**src/rtl/change_dispenser.sv**
```systemverilog
// rtl/change_dispenser.sv - greedy coin change dispenser with per-denomination stock counters
module change_dispenser #(
    parameter int AMT_W   = 8,
    parameter int CNT_W   = 4,
    parameter int INIT_20 = 4,
    parameter int INIT_10 = 4,
    parameter int INIT_5  = 4
) (
    input  logic             clk,
    input  logic             reset,
    input  logic             req_valid,
    output logic             req_ready,
    input  logic [AMT_W-1:0] change_amt,
    input  logic             coin_ready,
    input  logic             abort,
    input  logic             refill,
    output logic             deno_20,
    output logic             deno_10,
    output logic             deno_5,
    output logic             done,
    output logic             short,
    output logic [AMT_W-1:0] remaining,
    output logic [CNT_W-1:0] stock_20,
    output logic [CNT_W-1:0] stock_10,
    output logic [CNT_W-1:0] stock_5,
    output logic [1:0]       state
);

    typedef enum logic [1:0] {
        S_IDLE     = 2'd0,
        S_DISPENSE = 2'd1,
        S_DONE     = 2'd2
    } state_t;

    localparam logic [CNT_W-1:0] INIT_20_C = CNT_W'(INIT_20);
    localparam logic [CNT_W-1:0] INIT_10_C = CNT_W'(INIT_10);
    localparam logic [CNT_W-1:0] INIT_5_C  = CNT_W'(INIT_5);
    localparam logic [AMT_W-1:0] D20       = AMT_W'(20);
    localparam logic [AMT_W-1:0] D10       = AMT_W'(10);
    localparam logic [AMT_W-1:0] D5        = AMT_W'(5);
    localparam logic [CNT_W-1:0] ONE_C     = CNT_W'(1);

    state_t           state_q, state_d;
    logic [AMT_W-1:0] remaining_q, remaining_d;
    logic             short_q, short_d;
    logic             done_q, done_d;
    logic             deno_20_q, deno_20_d;
    logic             deno_10_q, deno_10_d;
    logic             deno_5_q, deno_5_d;
    logic [CNT_W-1:0] stock_20_q, stock_20_d;
    logic [CNT_W-1:0] stock_10_q, stock_10_d;
    logic [CNT_W-1:0] stock_5_q, stock_5_d;

    logic can_20, can_10, can_5;

    // A denomination is usable only if it fits the debt and a coin is in stock.
    always_comb begin
        can_20 = (remaining_q >= D20) && (stock_20_q != '0);
        can_10 = (remaining_q >= D10) && (stock_10_q != '0);
        can_5  = (remaining_q >= D5)  && (stock_5_q  != '0);
    end

    always_comb begin
        state_d     = state_q;
        remaining_d = remaining_q;
        short_d     = short_q;
        done_d      = 1'b0;
        deno_20_d   = 1'b0;
        deno_10_d   = 1'b0;
        deno_5_d    = 1'b0;
        stock_20_d  = stock_20_q;
        stock_10_d  = stock_10_q;
        stock_5_d   = stock_5_q;
        case (state_q)
            S_IDLE: begin
                if (req_valid) begin
                    remaining_d = change_amt;
                    short_d     = 1'b0;
                    state_d     = S_DISPENSE;
                end
                if (refill) begin
                    stock_20_d = INIT_20_C;
                    stock_10_d = INIT_10_C;
                    stock_5_d  = INIT_5_C;
                end
            end
            S_DISPENSE: begin
                if (abort) begin
                    state_d = S_DONE;
                    done_d  = 1'b1;
                    short_d = (remaining_q != '0);
                end else if (remaining_q == '0) begin
                    state_d = S_DONE;
                    done_d  = 1'b1;
                    short_d = 1'b0;
                end else if (can_20) begin
                    if (coin_ready) begin
                        deno_20_d   = 1'b1;
                        remaining_d = remaining_q - D20;
                        stock_20_d  = stock_20_q - ONE_C;
                    end
                end else if (can_10) begin
                    if (coin_ready) begin
                        deno_10_d   = 1'b1;
                        remaining_d = remaining_q - D10;
                        stock_10_d  = stock_10_q - ONE_C;
                    end
                end else if (can_5) begin
                    if (coin_ready) begin
                        deno_5_d    = 1'b1;
                        remaining_d = remaining_q - D5;
                        stock_5_d   = stock_5_q - ONE_C;
                    end
                end else begin
                    // Nothing payable: residue not a multiple of 5 or stock exhausted.
                    state_d = S_DONE;
                    done_d  = 1'b1;
                    short_d = 1'b1;
                end
            end
            S_DONE: begin
                state_d = S_IDLE;
            end
            default: begin
                state_d = S_IDLE;
            end
        endcase
    end

    always_ff @(posedge clk) begin
        if (reset) begin
            state_q     <= S_IDLE;
            remaining_q <= '0;
            short_q     <= 1'b0;
            done_q      <= 1'b0;
            deno_20_q   <= 1'b0;
            deno_10_q   <= 1'b0;
            deno_5_q    <= 1'b0;
            stock_20_q  <= INIT_20_C;
            stock_10_q  <= INIT_10_C;
            stock_5_q   <= INIT_5_C;
        end else begin
            state_q     <= state_d;
            remaining_q <= remaining_d;
            short_q     <= short_d;
            done_q      <= done_d;
            deno_20_q   <= deno_20_d;
            deno_10_q   <= deno_10_d;
            deno_5_q    <= deno_5_d;
            stock_20_q  <= stock_20_d;
            stock_10_q  <= stock_10_d;
            stock_5_q   <= stock_5_d;
        end
    end

    assign req_ready = (state_q == S_IDLE);
    assign deno_20   = deno_20_q;
    assign deno_10   = deno_10_q;
    assign deno_5    = deno_5_q;
    assign done      = done_q;
    assign short     = short_q;
    assign remaining = remaining_q;
    assign stock_20  = stock_20_q;
    assign stock_10  = stock_10_q;
    assign stock_5   = stock_5_q;
    assign state     = state_q;

endmodule
```
**config.mk**
```make
export PLATFORM = ihp-sg13g2
export DESIGN_NAME = change_dispenser
export DESIGN_NICKNAME = d
export VERILOG_FILES = /design/src/rtl/change_dispenser.sv
export SDC_FILE = /design/constraint.sdc
export NUM_CORES = 1
export LEC_CHECK = 0
export ABC_AREA = 1
export BUFFER_PORTS_ARGS = -buffer_cell sg13g2_buf_2
export CAP_MARGIN = 0
export CORE_MARGIN = 22
export CORE_UTILIZATION = 40
export CTS_CLUSTER_DIAMETER = 60
export DETAILED_ROUTE_END_ITERATION = 8
export PLACE_DENSITY = 0.69
export SYNTH_ARGS = -nofsm -noshare
export SYNTH_HDL_FRONTEND = slang
export SYNTH_SLANG_ARGS = --single-unit
export TNS_END_PERCENT = 50
```
**constraint.sdc**
```tcl
create_clock -name clk -period 2.2 [get_ports clk]
set_input_delay 0.22 -clock clk [delete_from_list [all_inputs] [get_ports clk]]
set_output_delay 0.22 -clock clk [all_outputs]
set_load 0.02 [all_outputs]
```
**ihp-sg13g2_excerpts/config.mk**
```make
# From ihp-sg13g2/config.mk (excerpt)
# The design's config.mk overrides what is set with ?=.
export DONT_USE_CELLS += \
sg13g2_lgcp_1 \
sg13g2_sighold \
sg13g2_slgcp_1 \
sg13g2_dfrbp_2
export IO_PLACER_V ?= Metal2
export IO_PLACER_H ?= Metal3
export MIN_ROUTING_LAYER    ?= Metal2
export MAX_ROUTING_LAYER    ?= Metal5
```
**ihp-sg13g2_excerpts/tech.lef**
```lef
# From ihp-sg13g2/lef/sg13g2_tech.lef (excerpt)
LAYER Metal1
  TYPE ROUTING ;
  DIRECTION HORIZONTAL ;
  PITCH 0.42 ;
  WIDTH 0.16 ;
END Metal1
LAYER Metal2
  TYPE ROUTING ;
  DIRECTION VERTICAL ;
  PITCH 0.48 ;
  WIDTH 0.20 ;
END Metal2
LAYER Metal3
  TYPE ROUTING ;
  DIRECTION HORIZONTAL ;
  PITCH 0.42 ;
  WIDTH 0.20 ;
END Metal3
LAYER Metal4
  TYPE ROUTING ;
  DIRECTION VERTICAL ;
  PITCH 0.48 ;
  WIDTH 0.20 ;
END Metal4
LAYER Metal5
  TYPE ROUTING ;
  DIRECTION HORIZONTAL ;
  PITCH 0.42 ;
  WIDTH 0.20 ;
END Metal5
# From ihp-sg13g2/lef/sg13g2_stdcell.lef (excerpt)
SITE CoreSite
  CLASS CORE ;
  SIZE 0.48 BY 3.78 ;
END CoreSite
```
**ihp-sg13g2_excerpts/setRC.tcl**
```tcl
# From ihp-sg13g2/setRC.tcl (excerpt)
# Resistance in kohm and capacitance in pF, per um of wire. Final timing uses extracted values instead.
set_layer_rc -layer Metal2 -resistance 2.53519E-03 -capacitance 1.69121E-04
set_layer_rc -layer Metal3 -resistance 1.54329E-03 -capacitance 1.82832E-04
set_layer_rc -layer Metal4 -resistance 6.31424E-04 -capacitance 1.66454E-04
set_layer_rc -layer Metal5 -resistance 6.84051E-04 -capacitance 8.57431E-05
set_wire_rc -signal -resistance 2.07259E-03 -capacitance 1.73072E-04
set_wire_rc -clock -resistance 2.48603E-03 -capacitance 1.44812E-04
```
**ihp-sg13g2_excerpts/cells.lib**
```liberty
/* Parts of the Liberty data used for synthesis and timing (excerpt, values as in the source).
   Cells: for some kinds of gate, the type with the most total area after synthesis of the first
   run. Some cells of the worst setup path after synthesis of the first run are included. Delay
   tables are given for some arcs of that path, cut to the rows and columns near its slews and
   loads. The other tables are samples, cut to their first index points. Everything else is left
   out. */
/* ihp-sg13g2/lib/sg13g2_stdcell_typ_1p20V_25C.lib */
library (sg13g2_stdcell_typ_1p20V_25C) {
  delay_model : table_lookup;
  capacitive_load_unit (1,pf);
  leakage_power_unit : "1pW";
  time_unit : "1ns";
  voltage_unit : "1V";
  nom_temperature : 25;
  nom_voltage : 1.2;
  operating_conditions (sg13g2_stdcell_typ_1p20V_25C) {
    process : 1;
    temperature : 25;
    voltage : 1.2;
  }
  lu_table_template (TIMING_DELAY_7x7ds1) {
    variable_1 : input_net_transition;
    variable_2 : total_output_net_capacitance;
  }
  power_lut_template (passive_POWER_7x1ds1) {
    variable_1 : input_transition_time;
  }
  cell (sg13g2_a21oi_1) {
    area : 9.072;
    cell_leakage_power : 114.477;
    pin (Y) {
      direction : "output";
      function : "!((A1*A2)+B1)";
      max_capacitance : 0.3;
    }
    pin (A1) {
      direction : "input";
      capacitance : 0.00301392;
    }
    pin (A2) {
      direction : "input";
      capacitance : 0.00304949;
    }
    pin (B1) {
      direction : "input";
      capacitance : 0.00287829;
    }
  }
  cell (sg13g2_dfrbpq_1) {
    area : 48.9888;
    cell_leakage_power : 510.516;
    pin (Q) {
      direction : "output";
      function : "IQ";
      max_capacitance : 0.3;
      timing () {
        related_pin : "CLK";
        timing_sense : non_unate;
        timing_type : rising_edge;
        cell_rise (TIMING_DELAY_7x7ds1) {
          index_1 ("0.0186, 0.0966");
          index_2 ("0.039, 0.0648, 0.108");
          values ( \
            "0.264872, 0.336742, 0.456284", \
            "0.303134, 0.374646, 0.494267" \
          );
        }
      }
    }
    pin (CLK) {
      direction : "input";
      capacitance : 0.00276968;
      internal_power () {
        rise_power (passive_POWER_7x1ds1) {
          index_1 ("0.0186, 0.0966");
          values ( \
            "0.0110468, 0.0106605" \
          );
        }
      }
    }
    pin (D) {
      direction : "input";
      capacitance : 0.00141962;
    }
    pin (RESET_B) {
      direction : "input";
      capacitance : 0.00508666;
    }
    ff (IQ,IQN) {
      clear : "RESET_B'";
      clocked_on : "CLK";
      next_state : "D";
    }
  }
  cell (sg13g2_nand2_1) {
    area : 7.2576;
    cell_leakage_power : 81.2456;
    pin (Y) {
      direction : "output";
      function : "!(A*B)";
      max_capacitance : 0.3;
    }
    pin (A) {
      direction : "input";
      capacitance : 0.00288593;
    }
    pin (B) {
      direction : "input";
      capacitance : 0.00297812;
    }
  }
  cell (sg13g2_nand2_2) {
    area : 10.8864;
    pin (Y) {
      direction : "output";
      function : "!(A*B)";
      max_capacitance : 0.6;
      timing () {
        related_pin : "A";
        timing_sense : negative_unate;
        timing_type : combinational;
        cell_rise (TIMING_DELAY_7x7ds1) {
          index_1 ("0.0186, 0.0966");
          index_2 ("0.001, 0.0468, 0.078");
          values ( \
            "0.0204448, 0.0866931, 0.130066", \
            "0.0389719, 0.129352, 0.17423" \
          );
        }
        cell_fall (TIMING_DELAY_7x7ds1) {
          index_1 ("0.0186, 0.0966");
          index_2 ("0.001, 0.0468");
          values ( \
            "0.027759, 0.128487", \
            "0.0486642, 0.169885" \
          );
        }
      }
    }
    pin (A) {
      direction : "input";
      capacitance : 0.00559162;
    }
    pin (B) {
      direction : "input";
      capacitance : 0.00571313;
    }
  }
  cell (sg13g2_nand2b_1) {
    area : 9.072;
    pin (Y) {
      direction : "output";
      function : "!(!A_N*B)";
      max_capacitance : 0.3;
      timing () {
        related_pin : "A_N";
        timing_sense : positive_unate;
        timing_type : combinational;
        cell_rise (TIMING_DELAY_7x7ds1) {
          index_1 ("0.174, 0.3294");
          index_2 ("0.001, 0.0234");
          values ( \
            "0.106475, 0.173123", \
            "0.136113, 0.205001" \
          );
        }
      }
    }
    pin (A_N) {
      direction : "input";
      capacitance : 0.00224218;
    }
    pin (B) {
      direction : "input";
      capacitance : 0.00302537;
    }
  }
  cell (sg13g2_nor2_1) {
    area : 7.2576;
    cell_leakage_power : 82.9235;
    pin (Y) {
      direction : "output";
      function : "!(A+B)";
      max_capacitance : 0.3;
    }
    pin (A) {
      direction : "input";
      capacitance : 0.00304068;
    }
    pin (B) {
      direction : "input";
      capacitance : 0.00291906;
    }
  }
  cell (sg13g2_nor2_2) {
    area : 10.8864;
    pin (Y) {
      direction : "output";
      function : "!(A+B)";
      max_capacitance : 0.3;
      timing () {
        related_pin : "B";
        timing_sense : negative_unate;
        timing_type : combinational;
        cell_fall (TIMING_DELAY_7x7ds1) {
          index_1 ("0.174, 0.3294");
          index_2 ("0.001, 0.0234, 0.039");
          values ( \
            "0.0485818, 0.112864, 0.141504", \
            "0.060578, 0.150354, 0.188545" \
          );
        }
      }
    }
    pin (A) {
      direction : "input";
      capacitance : 0.00580332;
    }
    pin (B) {
      direction : "input";
      capacitance : 0.00560432;
    }
  }
  cell (sg13g2_o21ai_1) {
    area : 9.072;
    pin (Y) {
      direction : "output";
      function : "!((A1+A2)*B1)";
      max_capacitance : 0.3;
      timing () {
        related_pin : "A2";
        timing_sense : negative_unate;
        timing_type : combinational;
        cell_rise (TIMING_DELAY_7x7ds1) {
          index_1 ("0.0186, 0.0966");
          index_2 ("0.001, 0.0234, 0.039");
          values ( \
            "0.0584838, 0.216364, 0.323736", \
            "0.0878974, 0.251992, 0.359716" \
          );
        }
      }
    }
    pin (A1) {
      direction : "input";
      capacitance : 0.00337155;
    }
    pin (A2) {
      direction : "input";
      capacitance : 0.0033406;
    }
    pin (B1) {
      direction : "input";
      capacitance : 0.00320963;
    }
  }
}
```
Cells and area after synthesis of the first run, for the excerpt's cell types:

Instances and area
* dfrbpq_1: number 27, area 1322.7 µm²
* nand2_1: number 46, area 333.8 µm²
* nor2_1: number 38, area 275.8 µm²
* a21oi_1: number 22, area 199.6 µm²
* o21ai_1: number 19, area 172.4 µm²
* nor2_2: number 14, area 152.4 µm²
* nand2_2: number 8, area 87.1 µm²
* nand2b_1: number 6, area 54.4 µm²
* types not in the excerpt (17): number 78, area 624.0 µm²
* all cells: number 258, area 3222.3 µm²

Cell delays on the worst setup path before layout of the first run:

Ideal clock, no wire load.

* path type: reg2reg
* clock arrival at the launching flip-flop: 0.0000 ns

Arc by arc
* dfrbpq_1: arc CLK to Q, transitions rise to rise, input slew 0.0000 ns, load 0.0440 pF, cell delay 0.2696 ns, arrival at the output 0.2696 ns
* nor2_2: arc B to Y, transitions rise to fall, input slew 0.1856 ns, load 0.0116 pF, cell delay 0.0806 ns, arrival at the output 0.3503 ns
* o21ai_1: arc A2 to Y, transitions fall to rise, input slew 0.0563 ns, load 0.0152 pF, cell delay 0.1746 ns, arrival at the output 0.5249 ns
* nand2b_1: arc A_N to Y, transitions rise to rise, input slew 0.1854 ns, load 0.0109 pF, cell delay 0.1381 ns, arrival at the output 0.6630 ns
* nand2_2: arc A to Y, transitions rise to fall, input slew 0.0606 ns, load 0.0058 pF, cell delay 0.0506 ns, arrival at the output 0.7136 ns
* nand2_1: arc B to Y, transitions fall to rise, input slew 0.0374 ns, load 0.0062 pF, cell delay 0.0485 ns, arrival at the output 0.7622 ns
* nand2b_1: arc B to Y, transitions rise to fall, input slew 0.0420 ns, load 0.0055 pF, cell delay 0.0646 ns, arrival at the output 0.8267 ns
* nand2_2: arc A to Y, transitions fall to rise, input slew 0.0484 ns, load 0.0199 pF, cell delay 0.0587 ns, arrival at the output 0.8854 ns
* nand2_1: arc A to Y, transitions rise to fall, input slew 0.0658 ns, load 0.0057 pF, cell delay 0.0660 ns, arrival at the output 0.9514 ns
* nand2_1: arc A to Y, transitions fall to rise, input slew 0.0525 ns, load 0.0029 pF, cell delay 0.0382 ns, arrival at the output 0.9896 ns
* nand2_1: arc A to Y, transitions rise to fall, input slew 0.0342 ns, load 0.0028 pF, cell delay 0.0428 ns, arrival at the output 1.0323 ns
* nor2_1: arc B to Y, transitions fall to rise, input slew 0.0409 ns, load 0.0014 pF, cell delay 0.0445 ns, arrival at the output 1.0768 ns

* data arrival time: 1.0768 ns
* required time: 2.0794 ns
* path slack: 1.0026 ns

==> out/results.txt, run 1 <==
Root buffer cell -> buf_4
Share of cells above drive strength 1 -> 0.2156
Sequential area share after synthesis -> 0.4105
Layout net count -> 349
N_diodes -> 0
Final setup vio count -> 0
Clk pin slew, worst setup/hold paths -> 0.05 ns
Crit path max fanout -> 8
Max_cap viols -> 0
Routability congestion estimate -> 0.4983
Cts repair resizes -> 0
Synth area leader -> dfrbpq_1
Post-detailed-route wirelength per cell -> 20.51 µm
Grt Metal2 use -> 0.1372
Cells after Synth -> 258
CP max stage delay -> 0.21 ns
All-Layer GR Usage -> 0.05407
Post-DR vias/cell -> 5.287
# DRC -> 0
Post-CTS setup buffers -> 0
Peak supply drop -> 3.537 mV
Max-slew violation count -> 0
N_taps -> 0
CTS max path bufs -> 2
CP bufs+invs -> 4
GR Util Metal3 -> 0.08561
Kind of cell adding the most delay to the critical path -> buffers and inverters
Crit Path Class -> reg -> reg
Primary FF master, synth -> dfrbpq_1
Outcome -> finished, final reports clean
Critical Path Source Type -> flip-flop
Detail Placement HPWL -> 5.675 mm
Post-Place Cell Area -> 0.003803 mm²
Core ar. -> 0.007762 mm²
Synthesis-stage register bit count -> 27
Placed Cells -> 328
Worst-margin pin slew -> 0.2348 ns
Clk_skew -> 0.002669 ns
CP Cell Sequence -> inv_1 -> nor2_1 -> buf_1 -> buf_1 -> nand2_1 -> nand2_1 -> inv_1 -> a21oi_1 -> or2_1
Final ANT Viol Nets -> 0
Drt pass-1 iters -> 4
Global-route wire length before repair -> 10.70 mm
Clock Latency Late Sink -> 0.20 ns
Worst EP required -> 2.28 ns
Final design instance area without fill -> 0.003881 mm²
Non-Filler Instances -> 334
Iteration-0 DRC Markers -> 76
Largest net degree at the start of global routing -> 9
Vias in the first global route -> 1762
GRT Metal4 Usage -> 0
Die height -> 133.8 µm
CTS Buf Count -> 5
RSZ-0062 raised after global routing -> false
Highest Clock Rate -> 0.7141 GHz
Post-synthesis instance area -> 0.003222 mm²
Most Crowded Layer GR -> Metal2
Die width -> 133.8 µm
Ys Warns -> 1
# IOs -> 42
Routed wl Metal4 -> 252 µm
Hold Crit Class -> in -> reg
Slew Limit Headroom -> 0.9063
PD cells -> 353.6 mW/mm²
Initial Util -> 0.4151
Full die area -> 0.01789 mm²
Overflow after GRT -> 0
Area delta synth->final -> 20.44%
Row Count -> 23
DRT Metal2 WL -> 3.602 mm
Clock Sinks -> 27
Vias -> 1766
CTS tree -> done
WL Metal3 -> 2.997 mm
Fin. Hold Viols -> 0
Max-fanout violation count -> 0
Crit path time final -> 1.400 ns
Hold-fix buffers at CTS -> 0
CTS H-tree depth -> 2
Final WL -> 6.852 mm
Final period util -> 0.6365
Antenna violations before repair -> 0
Setup crit end kind -> flip-flop
Critical Path AT -> 1.48 ns
Setup TNS -> 0 ns
# fillers -> 492
Avg Inst Size Synth -> 12.49 µm²
Synth unique cells -> 25
Buffers added on ports -> 41
Yosys top cell area share -> 0.4105
Top cells by area, synth -> dfrbpq_1 (41%), nand2_1 (10%), nor2_1 (8.6%)
Crit-path slowest cell -> dfrbpq_1
Leakage -> 252.7 nW
[power breakdown]
| group | switching [mW] | internal, mW |
|---|---|---|
| clock network | 0.106 | 0.0856 |
| registers | 0.0310 | 0.718 |
| logic | 0.281 | 0.151 |
[final timing paths]
kind / startpoint / end / slack [ns] / depth (start not counted)
max: state[0] / stock_20[2] / 0.80 / 9
min: reset / remaining[4] / 0.21 / 2
max reg2reg: state[0] / stock_20[2] / 0.80 / 9
min reg2reg: stock_5[3] / stock_5[3] / 0.30 / 2
[sequential cells by signal, summed over array words and instances (netlist names), 2 cells and up]
register,count
state,2
stock_10,4
stock_5,4
remaining,8
stock_20,4
[cell usage after synthesis, types with 3 or more instances]
master    count
a21oi_1      22
a22oi_1       3
dfrbpq_1     27
inv_1        29
nand2_1      46
nand2_2       8
nand2b_1      6
nand3_1      19
nor2_1       38
nor2_2       14
nor2b_1       7
nor3_1        5
o21ai_1      19
[worst register-to-register path, delay by kind of cell (launching register included)]
| family | cells | stage delay, ns |
|---|---|---|
| flops | 1 | 0.21 |
| buf+inv | 4 | 0.52 |
| compound gates | 1 | 0.07 |
| simple gates | 4 | 0.47 |
[cells by family (layout without fill, tap and decap cells)]
kind of cell | after synthesis | count (layout) | share of synthesized area
AOI/OAI and AO/OA | 45 | 45 | 0.1300
and+or+nand+nor | 152 | 152 | 0.3987
buffers and inverters | 33 | 83 | 0.05856
other | 1 | 27 | 0.002252
DFF | 27 | 27 | 0.4105
[cells in the final DEF, fill, tap and decap left out, drive strengths merged]
cell type / n
a21oi: 23
a22oi: 3
and2: 3
and3: 2
buf: 52
dfrbpq: 27
inv: 31
nand2: 54
nand2b: 6
nand3: 19
nand3b: 1
nand4: 1
nor2: 52
nor2b: 8
nor3: 5
o21ai: 19
or2: 1
tiehi: 27
[metrics by stage]
stage                     setup WS (ns)  power (mW)    util  hold WS, ns
after global routing             0.6838       1.450  0.5000       0.2008
after detailed placement         0.8052       1.191  0.4899       0.2913
after global placement           0.8216       1.186  0.4899       0.2831
after CTS                        0.7852       1.384  0.5000       0.1998
after floorplan                   1.003       1.066       -       0.3295
final                            0.7996       1.373  0.5000       0.2053
[layer usage]
layer	vias up	share of wire
Metal1	976	-
Metal2	758	0.53
Metal3	32	0.44
Metal4	0	0.037
Metal5	-	0
[cell type report]
cell class / instances / area (µm²) / share of cell area
clock buffer: 5 / 72.58 / 0.01870
clock inverter: 1 / 5.443 / 0.001403
inverter: 30 / 165.1 / 0.04254
multi-input combinational: 197 / 1704 / 0.4390
sequential: 27 / 1323 / 0.3408
tie: 27 / 196.0 / 0.05049
timing repair buffer: 47 / 415.5 / 0.1071
Power figures use the tool's default switching activity.
==> run 2: changes to the inputs <==
- clock period: 2.2 -> 1.5 ns (I/O delays scaled with it)
==> run 2 against run 1 <==
Effect of this change: sequential cell count unchanged; setup slack worse by 0.66 ns; critical path depth up 1; combinational power rose by 52%; via count increased by 1.8%; largest cell class unchanged.
==> out/results.txt, run 2 (synthesis results as in run 1) <==
CTS tree -> done (unchanged)
Highest Clock Rate -> 0.7351 GHz (was 0.7141 GHz)
Full die area -> 0.01789 mm² (unchanged)
Post-CTS setup buffers -> 0 (unchanged)
Final ANT Viol Nets -> 0 (unchanged)
Crit path max fanout -> 7 (was 8)
Post-layout util -> 0.5075 (was 0.5000)
Layout net count -> 356 (was 349)
PD cells -> 514.0 mW/mm² (was 353.6 mW/mm²)
Post-detailed-route wirelength per cell -> 19.83 µm (was 20.51 µm)
Setup TNS -> 0 ns (unchanged)
Clock Latency Late Sink -> 0.19 ns (was 0.20 ns)
Antenna violations before repair -> 0 (unchanged)
HP Start -> reset (unchanged)
Drt pass-1 iters -> 4 (unchanged)
Worst EP required -> 1.58 ns (was 2.28 ns)
Buffers added on ports -> 41 (unchanged)
Vias in the first global route -> 1839 (was 1762)
Logic pwr share -> 0.324 (was 0.315)
Outcome -> finished, final reports clean (unchanged)
Detail Placement HPWL -> 5.592 mm (was 5.675 mm)
Setup crit end kind -> flip-flop (unchanged)
Fin. Hold Viols -> 0 (unchanged)
# DRC -> 0 (unchanged)
Max_cap viols -> 0 (unchanged)
N_diodes -> 0 (unchanged)
Clk pin slew, worst setup/hold paths -> 0.05 ns (about the same)
Internal reg-to-reg setup slack -> 0.14 ns (was 0.80 ns)
Switching power -> 613.5 µW (was 417.8 µW)
Crit path time final -> 1.360 ns (was 1.400 ns)
Final WL -> 6.761 mm (was 6.852 mm)
Cell Int Power -> 1.411 mW (was 954.5 µW)
Most common cell after layout, fill and taps aside -> nand2_1 (unchanged)
Worst r2r src -> remaining[4] (was state[0])
Overflow after GRT -> 0 (unchanged)
Initial Util -> 0.4151 (unchanged)
Clock power frac -> 0.134 (was 0.140)
Largest net degree at the start of global routing -> 9 (unchanged)
CP max stage delay -> 0.23 ns (was 0.21 ns)
Die width -> 133.8 µm (unchanged)
Total chip power -> 2.025 mW (was 1.373 mW)
Hold Crit Class -> in -> reg (unchanged)
Iteration-0 DRC Markers -> 39 (was 76)
Worst-margin pin slew -> 0.1967 ns (was 0.2348 ns)
Critical Path Source Type -> flip-flop (unchanged)
Leakage -> 247.4 nW (was 252.7 nW)
Area delta synth->final -> 22.24% (was 20.44%)
Flop pwr share -> 0.542 (was 0.546)
Clk_skew -> 0.003016 ns (was 0.002669 ns)
Slew Limit Headroom -> 0.9215 (was 0.9063)
Max reg flops -> 8 (unchanged)
Switching share of total power -> 0.3030 (was 0.3044)
N_taps -> 0 (unchanged)
Fin Hold WS -> 0.1345 ns (was 0.2053 ns)
CTS Buf Count -> 5 (unchanged)
Critical Path AT -> 1.44 ns (was 1.48 ns)
Most frequent cells in the layout -> nand2_1 (44), buf_2 (41), nor2_1 (38) (was nand2_1 (46), buf_2 (41), nor2_1 (38))
Final setup vio count -> 0 (unchanged)
Final period util -> 0.9070 (was 0.6365)
CP Cell Sequence -> nor2_1 -> nand2_2 -> nor2_2 -> nor2_2 -> inv_2 -> nand3_1 -> nand2_1 -> nand2_2 -> o21ai_1 -> nand2_1 (was inv_1 -> nor2_1 -> buf_1 -> buf_1 -> nand2_1 -> nand2_1 -> inv_1 -> a21oi_1 -> or2_1)
Hold-fix buffers at CTS -> 0 (unchanged)
Crit Path Class -> reg -> reg (unchanged)
Setup crit start -> remaining[4] (was state[0])
Vias -> 1798 (was 1766)
Row Count -> 23 (unchanged)
Core ar. -> 0.007762 mm² (unchanged)
Max-fanout violation count -> 0 (unchanged)
Die height -> 133.8 µm (unchanged)
# IOs -> 42 (unchanged)
All-Layer GR Usage -> 0.05333 (was 0.05407)
Max-slew violation count -> 0 (unchanged)
Root buffer cell -> buf_4 (unchanged)
CTS H-tree depth -> 2 (unchanged)
CTS max path bufs -> 2 (unchanged)
Clock Sinks -> 27 (unchanged)
Share of cells above drive strength 1 -> 0.2170 (was 0.2156)
RSZ-0062 raised after global routing -> false (unchanged)
Crit-path slowest cell -> dfrbpq_1 (unchanged)
Peak supply drop -> 5.238 mV (was 3.537 mV)
Routability congestion estimate -> 0.4986 (was 0.4983)
Post-DR vias/cell -> 5.273 (was 5.287)
Global-route wire length before repair -> 10.72 mm (was 10.70 mm)
[run 2: changes by cell type in the layout (fill, tap and decap cells not counted)]
cell     previous run  this run
nand2_1            46        44
buf_1               6        13
nand2_2             8        10
[run 2: path summary, 6_finish.rpt]
path,end,depth (start not counted)
worst max-delay path,stock_5[2],10
worst min-delay path,remaining[2],2
worst max register to register,stock_5[2],10
worst min register to register,stock_5[3],2
[run 2: layer usage]
metal	routed length, µm	global-route usage	vias to the layer above
Metal1	-	-	987
Metal2	3542	0.1348	772
Metal3	3023	0.08481	39
Metal4	196	0	0
Metal5	0	0	-
[run 2: area by class of cell]
| class | count | area, µm² |
|---|---|---|
| inverters | 30 | 165.1 |
| clock buffers | 5 | 72.58 |
| multi-input cells | 197 | 1711 |
| repair buffers | 54 | 466.3 |
| flip-flops and latches | 27 | 1323 |
| clock inverters | 1 | 5.443 |
| fillers | 502 | 3823 |
| tie cells | 27 | 196.0 |
[run 2: timing repair]
action,in CTS,in global routing
hold endpoints to repair,0,0
setup endpoints to repair,0,3
resized for setup,0,2
[run 2: per-stage QoR]
stage,cells,setup slack [ns],instance area [µm²]
after floorplan,284,0.3026,3411
after global placement,335,0.1577,3854
after detailed placement,335,0.1180,3854
after CTS,341,0.09939,3932
after global routing,341,0.007266,3939
final,341,0.1396,3939
[run 2: power groups by stage]
stage                     Sequential (mW)  Clock (mW)  Combinational [mW]
after CTS                            1.10       0.285               0.654
after detailed placement             1.11           0               0.649
after global routing                 1.10       0.311               0.732
final                                1.10       0.272               0.656
after floorplan                      1.14           0               0.421
after global placement               1.11           0               0.645
[run 2: worst max-delay path: cells and delay by family, from the launching register on]
family	cells	cell delay (ns)
compound gates	1	0.11
simple gates	8	0.83
flops	1	0.23
buf+inv	1	0.08
==> run 3: changes to the inputs <==
- RECOVER_POWER: not set -> 25
- SLEW_MARGIN: not set -> 20
==> run 3 against run 2 <==
Effect of this change: register-to-register slack is essentially flat; sequential power about the same; combinational power shrank 0.8%; setup slack lost 0.0057 ns; critical endpoint unchanged; largest power group unchanged.
==> out/results.txt, run 3 (synthesis results as in run 1) <==
Fin. Hold Viols -> 0 (unchanged)
N_taps -> 0 (unchanged)
WL Metal3 -> 3.040 mm (was 3.023 mm)
Crit path max fanout -> 7 (unchanged)
Layout net count -> 356 (unchanged)
Critical Path AT -> 1.45 ns (was 1.44 ns)
Clock Latency Late Sink -> 0.19 ns (about the same)
Detail Placement HPWL -> 5.592 mm (unchanged)
Max-fanout violation count -> 0 (unchanged)
Total chip power -> 2.020 mW (was 2.025 mW)
Post-detailed-route wirelength per cell -> 19.92 µm (was 19.83 µm)
CP max stage delay -> 0.23 ns (about the same)
Register area -> 0.001323 mm² (unchanged)
Most common cell after layout, fill and taps aside -> nand2_1 (unchanged)
Final WL -> 6.792 mm (was 6.761 mm)
Post-DR vias/cell -> 5.252 (was 5.273)
Final design instance area without fill -> 0.003915 mm² (was 0.003939 mm²)
Highest Clock Rate -> 0.7320 GHz (was 0.7351 GHz)
Buffers added on ports -> 41 (unchanged)
Vias -> 1791 (was 1798)
Vias in the first global route -> 1839 (unchanged)
Worst r2r src -> remaining[4] (unchanged)
Worst R2R End -> stock_5[2] (unchanged)
Largest net degree at the start of global routing -> 9 (unchanged)
Switching power -> 614.7 µW (was 613.5 µW)
All-Layer GR Usage -> 0.05333 (unchanged)
Crit Path Class -> reg -> reg (unchanged)
Non-Filler Instances -> 341 (unchanged)
# fillers -> 509 (was 502)
Placed Cells -> 335 (unchanged)
Max_cap viols -> 0 (unchanged)
Share of cells above drive strength 1 -> 0.1789 (was 0.2170)
Hold path cells -> 2 (unchanged)
Routed wl Metal4 -> 218 µm (was 196 µm)
Post-layout util -> 0.5044 (was 0.5075)
DRT Metal2 WL -> 3.533 mm (was 3.542 mm)
# DRC -> 0 (unchanged)
Cell Int Power -> 1.405 mW (was 1.411 mW)
Initial Util -> 0.4151 (unchanged)
Critical Path Source Type -> flip-flop (unchanged)
Clk pin slew, worst setup/hold paths -> 0.05 ns (about the same)
Flop pwr share -> 0.543 (was 0.542)
Reg2Reg Depth -> 10 (unchanged)
Hold Crit Class -> in -> reg (unchanged)
Setup crit start -> remaining[4] (unchanged)
Logic pwr share -> 0.323 (was 0.324)
Worst-margin pin slew -> 0.1945 ns (was 0.1967 ns)
Iteration-0 DRC Markers -> 47 (was 39)
RSZ-0062 raised after global routing -> false (unchanged)
Most frequent cells in the layout -> nand2_1 (44), nor2_1 (38), inv_1 (30) (was nand2_1 (44), buf_2 (41), nor2_1 (38))
# IOs -> 42 (unchanged)
Leakage -> 247.2 nW (was 247.4 nW)
Internal reg-to-reg setup slack -> 0.13 ns (was 0.14 ns)
Clock power frac -> 0.134 (about the same)
Post-Place Cell Area -> 0.003854 mm² (unchanged)
Outcome -> finished, final reports clean (unchanged)
Final setup vio count -> 0 (unchanged)
Setup crit end kind -> flip-flop (unchanged)
Root buffer cell -> buf_4 (unchanged)
CTS max path bufs -> 2 (unchanged)
Setup TNS -> 0 ns (unchanged)
Slew Limit Headroom -> 0.9224 (was 0.9215)
Max reg flops -> 8 (unchanged)
Overflow after GRT -> 0 (unchanged)
Die width -> 133.8 µm (unchanged)
CP Cell Sequence -> nor2_1 -> nand2_2 -> nor2_2 -> nor2_2 -> inv_2 -> nand3_1 -> nand2_1 -> nand2_2 -> o21ai_1 -> nand2_1 (unchanged)
Full die area -> 0.01789 mm² (unchanged)
Area delta synth->final -> 21.51% (was 22.24%)
Row Count -> 23 (unchanged)
Global-route wire length before repair -> 10.72 mm (unchanged)
Switching share of total power -> 0.3043 (was 0.3030)
N_diodes -> 0 (unchanged)
Final ANT Viol Nets -> 0 (unchanged)
Routability congestion estimate -> 0.4986 (unchanged)
CTS Buf Count -> 5 (unchanged)
Die height -> 133.8 µm (unchanged)
Peak supply drop -> 5.241 mV (was 5.238 mV)
Area of the multi-input gates -> 0.001711 mm² (unchanged)
Final period util -> 0.9108 (was 0.9070)
Crit-path slowest cell -> dfrbpq_1 (unchanged)
Crit path time final -> 1.366 ns (was 1.360 ns)
Clock Sinks -> 27 (unchanged)
CP bufs+invs -> 1 (unchanged)
Drt pass-1 iters -> 4 (unchanged)
CTS tree -> done (unchanged)
Clk_skew -> 0.002875 ns (was 0.003016 ns)
CTS H-tree depth -> 2 (unchanged)
Kind of cell adding the most delay to the critical path -> simple AND/OR/NAND/NOR gates (unchanged)
Antenna violations before repair -> 0 (unchanged)
Core ar. -> 0.007762 mm² (unchanged)
Worst EP required -> 1.58 ns (about the same)
PD cells -> 515.9 mW/mm² (was 514.0 mW/mm²)
Max-slew violation count -> 0 (unchanged)
Hold worst-path end -> remaining[2] (unchanged)
HP Start -> reset (unchanged)
[run 3: cell types whose count changed in the layout (fill, tap and decap cells not counted)]
| cell | delta |
|---|---|
| buf_1 | +13 |
| buf_2 | -13 |
[run 3: metal layers]
metal | part of all wire | up-vias | track usage
Metal5 | 0 | - | 0
Metal2 | 0.52 | 767 | 0.1348
Metal1 | - | 986 | -
Metal4 | 0.032 | 0 | 0
Metal3 | 0.45 | 38 | 0.08481
[run 3: through the flow]
| step | hold WS (ns) | setup WS [ns] |
|---|---|---|
| 2_1_floorplan | 0.2604 | 0.3026 |
| 3_3_place_gp | 0.2880 | 0.1577 |
| 3_5_place_dp | 0.2860 | 0.1180 |
| 4_1_cts | 0.1261 | 0.09939 |
| 5_1_grt | 0.1297 | 0.007266 |
| 6_report | 0.1340 | 0.1339 |
[run 3: power groups by stage]
stage / Sequential, mW / Clock (mW) / Combinational [mW]
3_5_place_dp: 1.11 / 0 / 0.649
3_3_place_gp: 1.11 / 0 / 0.645
5_1_grt: 1.10 / 0.311 / 0.726
6_report: 1.10 / 0.271 / 0.651
4_1_cts: 1.10 / 0.285 / 0.654
2_1_floorplan: 1.14 / 0 / 0.421
[run 3: layout make-up]
type                       instances  share of cell area
clock buffer                       5             0.01854
multi-input combinational        197              0.4370
tie                               27             0.05005
clock inverter                     1            0.001390
timing repair buffer              54              0.1131
sequential                        27              0.3378
inverter                          30             0.04217
[run 3: worst max path at each step]
stage                   end  slack, ns  cells past startpoint
2_1_floorplan  remaining[0]       0.30                     11
5_1_grt          stock_5[2]      0.007                     10
6_report         stock_5[2]       0.13                     10
3_5_place_dp     stock_5[2]       0.12                     10
4_1_cts          stock_5[2]        0.1                     10
3_3_place_gp     stock_5[2]       0.16                     10
[run 3: repair_timing]
| action | in CTS | in global routing |
|---|---|---|
| hold buffers | 0 | 0 |
| setup endpoints to repair | 0 | 3 |
| gates resized for setup | 0 | 2 |
| setup buffers | 0 | 0 |
